--- src/rtl/regs_pkg.sv ---
// Shared parameters and payload types for the register-file writeback path.
package regs_pkg;

    localparam int unsigned XLEN   = 32;
    localparam int unsigned REG_AW = 5;
    localparam int unsigned NREG   = 1 << REG_AW;

    // Requester indices; also the encoding of the arbiter priority bit
    localparam int unsigned REQ_ALU = 0;
    localparam int unsigned REQ_LSU = 1;

    typedef logic [REG_AW-1:0] reg_addr_t;

    typedef struct packed {
        reg_addr_t         addr;
        logic [XLEN-1:0]   data;
    } wb_req_t;

endpackage

--- src/rtl/regs_scoreboard.sv ---
// Pending-destination scoreboard with combinational RAW/WAW hazard check.
module regs_scoreboard
    import regs_pkg::*;
(
    input  logic              clk,
    input  logic              rst_n,
    input  logic              set_valid,
    input  logic [REG_AW-1:0] set_addr,
    input  logic              clr_valid,
    input  logic [REG_AW-1:0] clr_addr,
    input  logic              wb_we,
    input  logic [REG_AW-1:0] wb_addr,
    input  logic [REG_AW-1:0] chk_rs1_addr,
    input  logic [REG_AW-1:0] chk_rs2_addr,
    input  logic [REG_AW-1:0] chk_rd_addr,
    output logic [NREG-1:0]   busy,
    output logic              stall_c
);

    logic [NREG-1:0] busy_q;
    logic [NREG-1:0] busy_d;
    logic            hit_rs1;
    logic            hit_rs2;
    logic            hit_rd;

    // Next scoreboard: clear on writeback, then set on issue so a same-cycle set wins
    always_comb begin
        busy_d = busy_q;
        if (clr_valid) begin
            busy_d[clr_addr] = 1'b0;
        end
        if (set_valid) begin
            busy_d[set_addr] = 1'b1;
        end
        busy_d[0] = 1'b0;
    end

    // Scoreboard register
    always_ff @(posedge clk) begin
        if (!rst_n) begin
            busy_q <= '0;
        end else begin
            busy_q <= busy_d;
        end
    end

    // Source operands also hit on the in-flight write the register file has not captured yet
    always_comb begin
        hit_rs1 = (chk_rs1_addr != '0) &
                  (busy_q[chk_rs1_addr] | (wb_we & (wb_addr == chk_rs1_addr)));
        hit_rs2 = (chk_rs2_addr != '0) &
                  (busy_q[chk_rs2_addr] | (wb_we & (wb_addr == chk_rs2_addr)));
        hit_rd  = (chk_rd_addr != '0) & busy_q[chk_rd_addr];
        stall_c = hit_rs1 | hit_rs2 | hit_rd;
    end

    assign busy = busy_q;

endmodule

--- src/rtl/regs_wb_ctrl.sv ---
// Writeback controller: round-robin ALU/LSU arbiter, registered write port, scoreboard.
module regs_wb_ctrl
    import regs_pkg::*;
(
    input  logic              clk,
    input  logic              rst_n,
    input  logic              alu_valid,
    output logic              alu_ready,
    input  logic [REG_AW-1:0] alu_addr,
    input  logic [XLEN-1:0]   alu_data,
    input  logic              lsu_valid,
    output logic              lsu_ready,
    input  logic [REG_AW-1:0] lsu_addr,
    input  logic [XLEN-1:0]   lsu_data,
    output logic              we,
    output logic [REG_AW-1:0] wr_addr,
    output logic [XLEN-1:0]   wr_data,
    input  logic              iss_valid,
    input  logic [REG_AW-1:0] iss_addr,
    input  logic [REG_AW-1:0] chk_rs1_addr,
    input  logic [REG_AW-1:0] chk_rs2_addr,
    input  logic [REG_AW-1:0] chk_rd_addr,
    output logic              stall,
    output logic [NREG-1:0]   busy
);

    logic              prio_q;
    logic              prio_d;
    logic              we_q;
    logic              we_d;
    logic [REG_AW-1:0] wr_addr_q;
    logic [REG_AW-1:0] wr_addr_d;
    logic [XLEN-1:0]   wr_data_q;
    logic [XLEN-1:0]   wr_data_d;
    logic              xfer;
    wb_req_t           win;

    // Round-robin grant; readies are held low while in reset
    always_comb begin
        alu_ready = 1'b0;
        lsu_ready = 1'b0;
        if (rst_n) begin
            if (prio_q == 1'(REQ_ALU)) begin
                alu_ready = alu_valid;
                lsu_ready = lsu_valid & ~alu_valid;
            end else begin
                lsu_ready = lsu_valid;
                alu_ready = alu_valid & ~lsu_valid;
            end
        end
    end

    // Winning payload, next priority and next write-port state
    always_comb begin
        xfer      = alu_ready | lsu_ready;
        win       = lsu_ready ? wb_req_t'{addr: lsu_addr, data: lsu_data}
                              : wb_req_t'{addr: alu_addr, data: alu_data};
        prio_d    = prio_q;
        we_d      = 1'b0;
        wr_addr_d = wr_addr_q;
        wr_data_d = wr_data_q;
        if (alu_ready) begin
            prio_d = 1'(REQ_LSU);
        end else if (lsu_ready) begin
            prio_d = 1'(REQ_ALU);
        end
        if (xfer) begin
            we_d      = (win.addr != '0);
            wr_addr_d = win.addr;
            wr_data_d = win.data;
        end
    end

    // Arbiter priority and write-port registers
    always_ff @(posedge clk) begin
        if (!rst_n) begin
            prio_q    <= 1'(REQ_ALU);
            we_q      <= 1'b0;
            wr_addr_q <= '0;
            wr_data_q <= '0;
        end else begin
            prio_q    <= prio_d;
            we_q      <= we_d;
            wr_addr_q <= wr_addr_d;
            wr_data_q <= wr_data_d;
        end
    end

    assign we      = we_q;
    assign wr_addr = wr_addr_q;
    assign wr_data = wr_data_q;

    regs_scoreboard u_scoreboard (
        .clk          (clk),
        .rst_n        (rst_n),
        .set_valid    (iss_valid),
        .set_addr     (iss_addr),
        .clr_valid    (xfer),
        .clr_addr     (win.addr),
        .wb_we        (we_q),
        .wb_addr      (wr_addr_q),
        .chk_rs1_addr (chk_rs1_addr),
        .chk_rs2_addr (chk_rs2_addr),
        .chk_rd_addr  (chk_rd_addr),
        .busy         (busy),
        .stall_c      (stall)
    );

endmodule

--- config.mk ---
export PLATFORM = asap7
export DESIGN_NAME = regs_wb_ctrl
export DESIGN_NICKNAME = d
export VERILOG_FILES = /design/src/rtl/regs_pkg.sv /design/src/rtl/regs_scoreboard.sv /design/src/rtl/regs_wb_ctrl.sv
export SDC_FILE = /design/constraint.sdc
export NUM_CORES = 1
export LEC_CHECK = 0
export ABC_AREA = 1
export BUFFER_PORTS_ARGS = -buffer_cell BUFx2_ASAP7_75t_R
export CORE_ASPECT_RATIO = 0.8
export CORE_MARGIN = 1.2
export CORE_UTILIZATION = 25
export CORNER = BC
export CTS_BUF_LIST = BUFx4_ASAP7_75t_R
export CTS_CLUSTER_DIAMETER = 8
export DETAILED_ROUTE_END_ITERATION = 7
export GPL_TIMING_DRIVEN = 1
export HOLD_SLACK_MARGIN = 2.0
export SYNTH_ARGS = -nofsm -noshare
export SYNTH_HDL_FRONTEND = slang
export SYNTH_SLANG_ARGS = --single-unit
--- constraint.sdc ---
# times in ps, capacitances in fF
create_clock -name clk -period 285 [get_ports clk]
set_clock_uncertainty 15 [all_clocks]
set_input_delay 14.25 -clock clk [delete_from_list [all_inputs] [get_ports clk]]
set_output_delay 14.25 -clock clk [all_outputs]
set_load 1 [all_outputs]
==> impl_metrics.csv, run 1 <==
group,metric,value,unit
sta,fin_crit_sh,0.905,
grt,grt_use_total,0.0699,
route,drt_iter0_markers,108,
cells_and_area,layout_commonest_cell,"BUFx2",
clocking,root_buffer,"BUFx4",
floorplan,core,299,um2
clocking,clk_latency,47,ps
worst_setup_path,cp_slowest_cell,"DFFHQNx1",
yosys,synth.distinct_cells,25,
hold_path,hp-class,"primary input to register",
yosys,synth_nets,786,
placement,port_buffers,170,
pwr,peakVddDrop,2.57,mV
yosys,syn_area_per_cell,0.111,um2
clocking,cts_buffers,9,
yosys,synth_area,76.2,um2
route,wl,2330,um
cells_and_area,drive_above_1_share,0.486,
route,antenna_left,0,
worst_setup_path,critPathLaunchType,"register",
grt,first_global_vias,6662,
clocking,hold_buffers,153,
cells_and_area,n_antenna_cell,0,
placement,dp.cells,939,
grt,grt_max_degree,44,
sta,setup_viol,0,
route,drc,0,
sta,period_needed,258,ps
sta,slew-limit-headroom,0.637,
cells_and_area,nets,1089,
placement,gp_congestion,0.555,
cells_and_area,final_cell_mix,"BUFx2, INVx1, OA21x2",
floorplan,initial_core_util,0.255,
pwr,pwr_density_cell,9810,mW/mm2
clocking,cts_tree,"built",
worst_setup_path,setup.worst_path.class,"register to output pin",
sta,maxSlewViolCount,0,
sta,clock.fmax,3.88,GHz
grt,grt_pass1_wl,3490,um
clocking,cts.clk_slew.worst_paths,17,ps
grt,grt-ovfl-total,0,
worst_setup_path,critPathMostFrequentCell,"NOR2x1",
clocking,cts_num_sinks,70,
yosys,synthTopCellsByArea,"DFFHQNx1, OA21x2, OAI21x1",
yosys,synth_warnings,1,
pwr,leakagePower,62.2,nW
clocking,post_cts.repair.setup_buffers,0,
sta,tns,0,ps
yosys,seq_area_frac_synth,0.268,
yosys,syn_inst,687,
status,status,"complete, no violations",
worst_setup_path,worst_ep_required_time,256,ps
route,wl_per_cell,2.10,um
floorplan,die-area,395,um2
floorplan,io_pins,172,
worst_setup_path,slowest_delay,46,ps
sta,timing.hold.ws,2.86,ps
placement,hpwl,1850,um
cells_and_area,seqCellArea,20.4,um2
worst_setup_path,critPathMaxFanout,4,
sta,hold_viol_final,0,
yosys,synth_top_cell_area_share,0.268,
placement,dp_slack,47.5,ps
route,via_per_inst,6.40,
worst_setup_path,worst_ep_arrival_time,229,ps
worst_setup_path,endpoint_kind,"output pin",
yosys,yosysTopAreaCell,"DFFHQNx1",
run,cap_viol_max_count,0,
yosys,synth_seq_cells,70,
clocking,cts_buffer_depth,2,
sta,tightestPinTransition,116,ps
clocking,htree_num_levels,3,
floorplan,fp.dieW,21.9,um
cells_and_area,multi_input_area,47.8,um2
clocking,cts_resized,0,
cells_and_area,layoutNonFillerInstCount,1108,
route,first_pass_iters,4,
floorplan,die_h,18.0,um
cells_and_area,fillers,1482,
route,num_vias,7093,
cells_and_area,synthToLayoutAreaGrowth,34.2,%
sta,setup_slack,27.2,ps
worst_setup_path,worstPathCellList,"INVx1 -> OA21x2 -> NAND2x1 -> INVx1 -> OAI21x1 -> NOR2x1 -> NOR2x1 -> NOR2x1 -> AOI21x1 -> NAND2x1 -> BUFx2",
floorplan,num_rows,57,
sta,rsz0062_at_grt,"false",
[worst paths after layout]
kind | start | to | slack, ps | depth (start not counted)
setup reg to reg | prio_q | u_scoreboard.busy[8] | 41 | 9
hold reg to reg | u_scoreboard.busy[15] | u_scoreboard.busy[15] | 41 | 3
setup / recovery | u_scoreboard.busy[9] | stall | 27 | 11
hold / removal | lsu_addr[1] | we | 3 | 5
[flip-flops by register name, indices dropped and copies added (netlist names)]
register,flops
we,1
wr_data,32
prio_q,1
wr_addr,5
u_scoreboard.busy,31
[where the power goes]
group          switching [mW]  internal, mW
clock network           0.136        0.0905
registers              0.0109         0.398
logic                   0.179         0.189
[stage by stage]
stage | total power [mW] | cell area [um2] | utilization
floorplan | 0.652 | 76.2 | -
global placement | 0.730 | 89.7 | 0.300
detailed placement | 0.731 | 89.7 | 0.300
CTS | 1.01 | 102 | 0.341
global route | 1.03 | 102 | 0.342
finish | 1.00 | 102 | 0.342
[logic make-up (layout without fill, tap and decap cells)]
family          Yosys count  after routing  share of synthesized area
xor+xnor                 10             10                     0.0211
simple gates            196            196                      0.234
buf+inv                 147            454                      0.103
flops                    70             70                      0.268
compound gates          263            263                      0.373
other cells               1              1                   0.000574
[area by class of cell]
type	instances	area share
clock inverter	5	0.00314
clock buffer	10	0.00998
tie	1	0.000428
inverter	104	0.0452
timing repair buffer	335	0.241
multi-input combinational	469	0.468
sequential	70	0.200
tap	114	0.0325
[metal layers]
| layer | share of wire | vias to the layer above | track usage | wire (um) |
|---|---|---|---|---|
| M7 | 0 | - | 0 | 0 |
| M2 | 0.42 | 3707 | 0.164 | 974 |
| M4 | 0.068 | 166 | 0.0179 | 159 |
| M6 | 0 | 0 | 0 | 0 |
| M3 | 0.44 | 370 | 0.131 | 1030 |
| M5 | 0.073 | 0 | 0.0291 | 170 |
| M1 | - | 2850 | - | - |
[critical path, delay by kind of cell, from the launching register on]
| kind | cells | cell delay (ps) |
|---|---|---|
| buffers and inverters | 3 | 46 |
| AOI/OAI and AO/OA | 3 | 44 |
| and+or+nand+nor | 5 | 44 |
| DFF | 1 | 46 |
[synthesized netlist by cell type]
| master | count |
|---|---|
| AND2x2 | 22 |
| AND3x1 | 45 |
| AO21x1 | 51 |
| AOI211x1 | 8 |
| AOI21x1 | 45 |
| BUFx2 | 41 |
| BUFx4f | 1 |
| BUFx6f | 1 |
| DFFHQNx1 | 70 |
| INVx1 | 100 |
| INVx2 | 3 |
| INVx3 | 1 |
| NAND2x1 | 68 |
| NAND2x2 | 6 |
| NAND3x1 | 2 |
| NOR2x1 | 47 |
| NOR2x2 | 2 |
| OA211x2 | 1 |
| OA21x2 | 88 |
| OAI21x1 | 70 |
| OR4x1 | 1 |
| OR5x1 | 3 |
| TIELOx1 | 1 |
| XNOR2x2 | 4 |
| XOR2x2 | 6 |
(Power assumes the default switching activity.)
==> inputs of run 2 (changes only) <==
--- a/config.mk
+++ b/config.mk
@@ -7,7 +7,7 @@
 export LEC_CHECK = 0
 export ABC_AREA = 1
 export BUFFER_PORTS_ARGS = -buffer_cell BUFx2_ASAP7_75t_R
-export CORE_ASPECT_RATIO = 0.8
+export CORE_ASPECT_RATIO = 0.9
 export CORE_MARGIN = 1.2
 export CORE_UTILIZATION = 25
 export CORNER = BC
==> constraint.sdc (replaced) <==
# times in ps, capacitances in fF
create_clock -name clk -period 285 [get_ports clk]
set_clock_uncertainty 15 [all_clocks]
set_input_delay 57 -clock clk [delete_from_list [all_inputs] [get_ports clk]]
set_output_delay 57 -clock clk [all_outputs]
set_load 1 [all_outputs]
==> run 2 against run 1 <==
Clock power grew 3%. Fmax shrank 8.1%. Cell count shrank 9.7%. Count of clock-buffer cells in the layout shrank 1. Critical path depth shrank 1. Setup slack lost 23 ps. Cell area shrank 6.9%. Sequential power is essentially flat. Critical path type unchanged.
==> impl_metrics.csv, run 2 (synthesis gave the netlist of run 1 again) <==
group,metric,value,unit
clocking,htree_num_levels,3,
sta,setup_viol,0,
floorplan,num_rows,60,
grt,grt-busiest-layer,"M2",
worst_setup_path,worst_ep_arrival_time,209,ps
cells_and_area,layout_commonest_cell,"BUFx2",
cells_and_area,largest_reg_flops,32,
route,drt-m2-wl,908,um
cells_and_area,stdcell_area,95.2,um2
grt,grtUsagem4,0.0247,
route,drc,0,
worst_setup_path,r2r_setup_slack,36,ps
clocking,root_buffer,"BUFx4",
floorplan,io_pins,172,
run,cap_viol_max_count,0,
route,first_pass_iters,3,
grt,grt_use_m2,0.156,
clocking,cts_num_sinks,70,
route,num_vias,6500,
clocking,clk_latency,47,ps
worst_setup_path,critPathMaxFanout,4,
route,wl_per_cell,2.32,um
sta,fin_crit_sh,0.984,
pwr,peakVddDrop,2.56,mV
cells_and_area,fillers,1465,
route,antenna_left,0,
cells_and_area,nets,974,
pwr,pwr_density_cell,10100,mW/mm2
clocking,cts_buffer_depth,2,
sta,hold_viol_final,0,
cells_and_area,utilization,0.321,
grt,grt_pass1_wl,3390,um
placement,gp_congestion,0.564,
cells_and_area,final_cell_mix,"BUFx2, OA21x2, INVx1",
worst_setup_path,worst_ep_required_time,213,ps
route,wl,2320,um
cells_and_area,n_antenna_cell,0,
status,status,"complete, no violations",
floorplan,fp.dieW,20.8,um
sta,tightestPinTransition,92.8,ps
hold_path,hp-class,"primary input to register",
grt,use_m3,0.128,
worst_setup_path,setup.worst_path.class,"register to output pin",
route,drt_iter0_markers,105,
sta,maxSlewViolCount,0,
placement,port_buffers,170,
pwr,leakagePower,60.3,nW
placement,hpwl,1890,um
floorplan,die_h,19.0,um
sta,rsz0062_at_grt,"true",
cells_and_area,drive_above_1_share,0.444,
worst_setup_path,endpoint_kind,"output pin",
floorplan,core,297,um2
clocking,cts_tree,"built",
sta,slew-limit-headroom,0.710,
floorplan,initial_core_util,0.257,
clocking,cts_buffers,9,
sta,period_needed,281,ps
grt,first_global_vias,6014,
cells_and_area,synthToLayoutAreaGrowth,25.0,%
placement,placed_area,91.5,um2
floorplan,die-area,394,um2
clocking,cts.clk_slew.worst_paths,19,ps
route,via_per_inst,6.50,
grt,grt-ovfl-total,0,
grt,grt_use_total,0.0695,
sta,clock.fmax,3.56,GHz
route,wl_m3,1030,um
worst_setup_path,critPathLaunchType,"register",
grt,grt_max_degree,44,
route,wl_m4,203,um
## run 2: metrics by stage
stage	setup slack, ps	hold slack [ps]	setup TNS [ps]	total power [mW]	instances
global route	-7.31	12.1	-7.31	0.991	1000
detailed placement	5.71	41.4	0	0.738	962
global placement	6.49	41.4	0	0.738	962
finish	4.46	15.6	0	0.959	1000
CTS	0.220	13.6	0	0.963	992
floorplan	8.46	36.0	0	0.652	687
## run 2: path summary, 6_finish.rpt
kind	from	to	cells past startpoint
setup / recovery	u_scoreboard.busy[28]	stall	10
hold / removal	alu_valid	prio_q	2
setup reg to reg	prio_q	wr_data[0]	9
hold reg to reg	u_scoreboard.busy[12]	u_scoreboard.busy[12]	3
## run 2: per-layer routing
| metal | share of wire | up-vias |
|---|---|---|
| M1 | - | 2621 |
| M2 | 0.39 | 3359 |
| M3 | 0.44 | 358 |
| M4 | 0.088 | 162 |
| M5 | 0.076 | 0 |
| M6 | 0 | 0 |
| M7 | 0 | - |
## run 2: report_power, final
part	switching [mW]	leakage, nW	internal, mW
registers	0.0104	11.7	0.398
clock network	0.146	1.03	0.0873
logic	0.166	47.5	0.151
total	0.322	60.3	0.636
## run 2: layout make-up
class                   count  area, um2  share of cell area
clock buffers               9      0.919             0.00965
clock inverters             7      0.510             0.00536
inverters                 104       4.84              0.0509
multi-input cells         469       47.8               0.503
flip-flops and latches     70       20.5               0.216
well taps                 120       3.50              0.0368
tie cells                   1     0.0437            0.000460
repair buffers            220       17.0               0.179
## run 2: worst max-delay path: stages (launching register included)
cell	delay [ps]
DFFHQNx1	40
INVx1	26
AOI21x1	15
OAI21x1	8
NOR2x1	9
NOR2x1	9
NOR2x1	10
OAI21x1	10
AOI21x1	9
NAND2x1	8
BUFx3	13
## run 2: what timing repair did
action,in CTS,in global routing
hold buffers,0,0
setup endpoints to repair,1,1
setup buffers,14,8
pin swaps,0,3
gates resized for setup,16,7
==> inputs of run 3 (changes only) <==
--- a/config.mk
+++ b/config.mk
@@ -11,7 +11,6 @@
 export CORE_MARGIN = 1.2
 export CORE_UTILIZATION = 25
 export CORNER = BC
-export CTS_BUF_LIST = BUFx4_ASAP7_75t_R
 export CTS_CLUSTER_DIAMETER = 8
 export DETAILED_ROUTE_END_ITERATION = 7
 export GPL_TIMING_DRIVEN = 1
==> run 3 against run 2 <==
Sequential share of layout area fell by 0.14 points. Hold slack lost 0.28 ps. Cell area is 0.67% higher. Critical path type unchanged. Largest cell class unchanged. Largest power group unchanged. Highest routed layer unchanged.
==> impl_metrics.csv, run 3 (synthesis gave the netlist of run 1 again) <==
group,metric,value,unit
sta,clock.fmax,3.55,GHz
worst_setup_path,worstPathCellList,"INVx2 -> OA21x2 -> NOR2x1 -> NOR2x1 -> NOR2x1 -> NOR2x1 -> AOI21x1 -> NAND2x1 -> BUFx3",
sta,setup_viol,0,
run,cap_viol_max_count,0,
clocking,cts.clk_slew.worst_paths,18,ps
pwr,leakagePower,60.9,nW
floorplan,io_pins,172,
route,wl,2310,um
worst_setup_path,r2r_setup_slack,34,ps
sta,period_needed,282,ps
worst_setup_path,rr_endpoint,"wr_data[0]",
sta,hold_viol_final,0,
placement,dp_slack,5.71,ps
cells_and_area,layout_commonest_cell,"BUFx2",
clocking,clk_latency,48,ps
cells_and_area,n_antenna_cell,0,
route,wl_m4,199,um
cells_and_area,largest_reg_flops,32,
hold_path,hp-class,"primary input to register",
clocking,htree_num_levels,3,
cells_and_area,final_cell_mix,"BUFx2, OA21x2, INVx1",
worst_setup_path,critPathLaunchType,"register",
grt,grt_use_total,0.0695,
route,via_per_inst,6.50,
grt,first_global_vias,6030,
worst_setup_path,cp_slowest_cell,"DFFHQNx1",
cells_and_area,nets,974,
sta,setup_slack,3.12,ps
clocking,cts_buffers,9,
route,first_pass_iters,3,
placement,port_buffers,170,
grt,grt-ovfl-total,0,
route,drt_iter0_markers,87,
worst_setup_path,setup.worst_path.class,"register to output pin",
route,highest_layer,"M5",
route,wl_per_cell,2.31,um
floorplan,die-area,394,um2
sta,maxSlewViolCount,0,
placement,gp_congestion,0.564,
cells_and_area,drive_above_1_share,0.444,
worst_setup_path,worst_ep_arrival_time,210,ps
route,antenna_left,0,
pwr,peakVddDrop,3.35,mV
status,status,"complete, no violations",
route,wl_m3,1020,um
worst_setup_path,ff2ff_path_depth,9,
clocking,root_buffer,"BUFx4",
worst_setup_path,worstSetupEndpoint,"stall",
sta,tightestPinTransition,90.0,ps
worst_setup_path,slowest_delay,52,ps
sta,slew-limit-headroom,0.719,
worst_setup_path,critPathMostFrequentCell,"NOR2x1",
sta,rsz0062_at_grt,"true",
pwr,pwr_density_cell,10900,mW/mm2
clocking,hold_buffers,0,
worst_setup_path,reg2reg_from,"prio_q",
floorplan,fp.dieW,20.8,um
clocking,cts_num_sinks,70,
grt,grt_max_degree,44,
clocking,cts_buffer_depth,2,
sta,timing.hold.ws,15.3,ps
worst_setup_path,critPathMaxFanout,3,
floorplan,num_rows,60,
floorplan,core,297,um2
route,drt-m2-wl,914,um
worst_setup_path,worst_ep_required_time,213,ps
worst_setup_path,setup.worst_path.start,"u_scoreboard.busy[30]",
route,num_vias,6497,
worst_setup_path,endpoint_kind,"output pin",
placement,hpwl,1890,um
clocking,cts_tree,"built",
sta,fin_crit_sh,0.989,
cells_and_area,synthToLayoutAreaGrowth,25.8,%
floorplan,initial_core_util,0.257,
route,drc,0,
floorplan,die_h,19.0,um
grt,grt_pass1_wl,3390,um
[run 3: how the worst min path moves through the flow]
stage | start | endpoint | cells past startpoint
floorplan | u_scoreboard.busy[12] | u_scoreboard.busy[12] | 3
global placement | wr_data[12] | wr_data[12] | 3
detailed placement | wr_data[5] | wr_data[5] | 3
CTS | alu_valid | prio_q | 2
global route | alu_valid | prio_q | 2
finish | alu_valid | prio_q | 2
[run 3: repair_timing]
| item | in CTS | in global routing |
|---|---|---|
| pin swaps | 0 | 3 |
| endpoints found under the setup margin | 1 | 1 |
| setup buffers | 14 | 8 |
| resized for setup | 15 | 8 |
[run 3: worst max-delay path, delay by kind of cell, from the launching register on]
family | cells | cell delay, ps
flops | 1 | 52
buf+inv | 2 | 28
simple gates | 5 | 46
compound gates | 2 | 33
[run 3: power by group]
part | leakage (nW) | internal [mW] | switching [mW] | total (mW)
registers | 11.7 | 0.398 | 0.0104 | 0.408
clock network | 1.72 | 0.168 | 0.145 | 0.314
logic | 47.5 | 0.151 | 0.166 | 0.318
[run 3: cell type report]
cell class	instances	area, um2
Fill cell	1463	201
Inverter	104	4.84
Tie cell	1	0.0437
Clock inverter	3	0.248
Timing Repair Buffer	220	17.0
Clock buffer	13	1.82
Tap cell	120	3.50
Sequential cell	70	20.5
Multi-Input combinational cell	469	47.8
[run 3: per-layer routing]
metal	global-route usage	vias to the layer above
M4	0.0244	156
M3	0.128	344
M1	-	2621
M7	0	-
M6	0	0
M5	0.0339	0
M2	0.156	3376
[run 3: metrics by stage]
step	util	power (mW)	instances	setup TNS, ps	cell area, um2
2_1_floorplan	-	0.652	687	0	76.2
3_3_place_gp	0.309	0.738	962	0	91.5
3_5_place_dp	0.309	0.738	962	0	91.5
4_1_cts	0.320	1.04	992	0	95.0
5_1_grt	0.323	1.07	1000	-7.09	95.8
6_report	0.323	1.04	1000	0	95.8
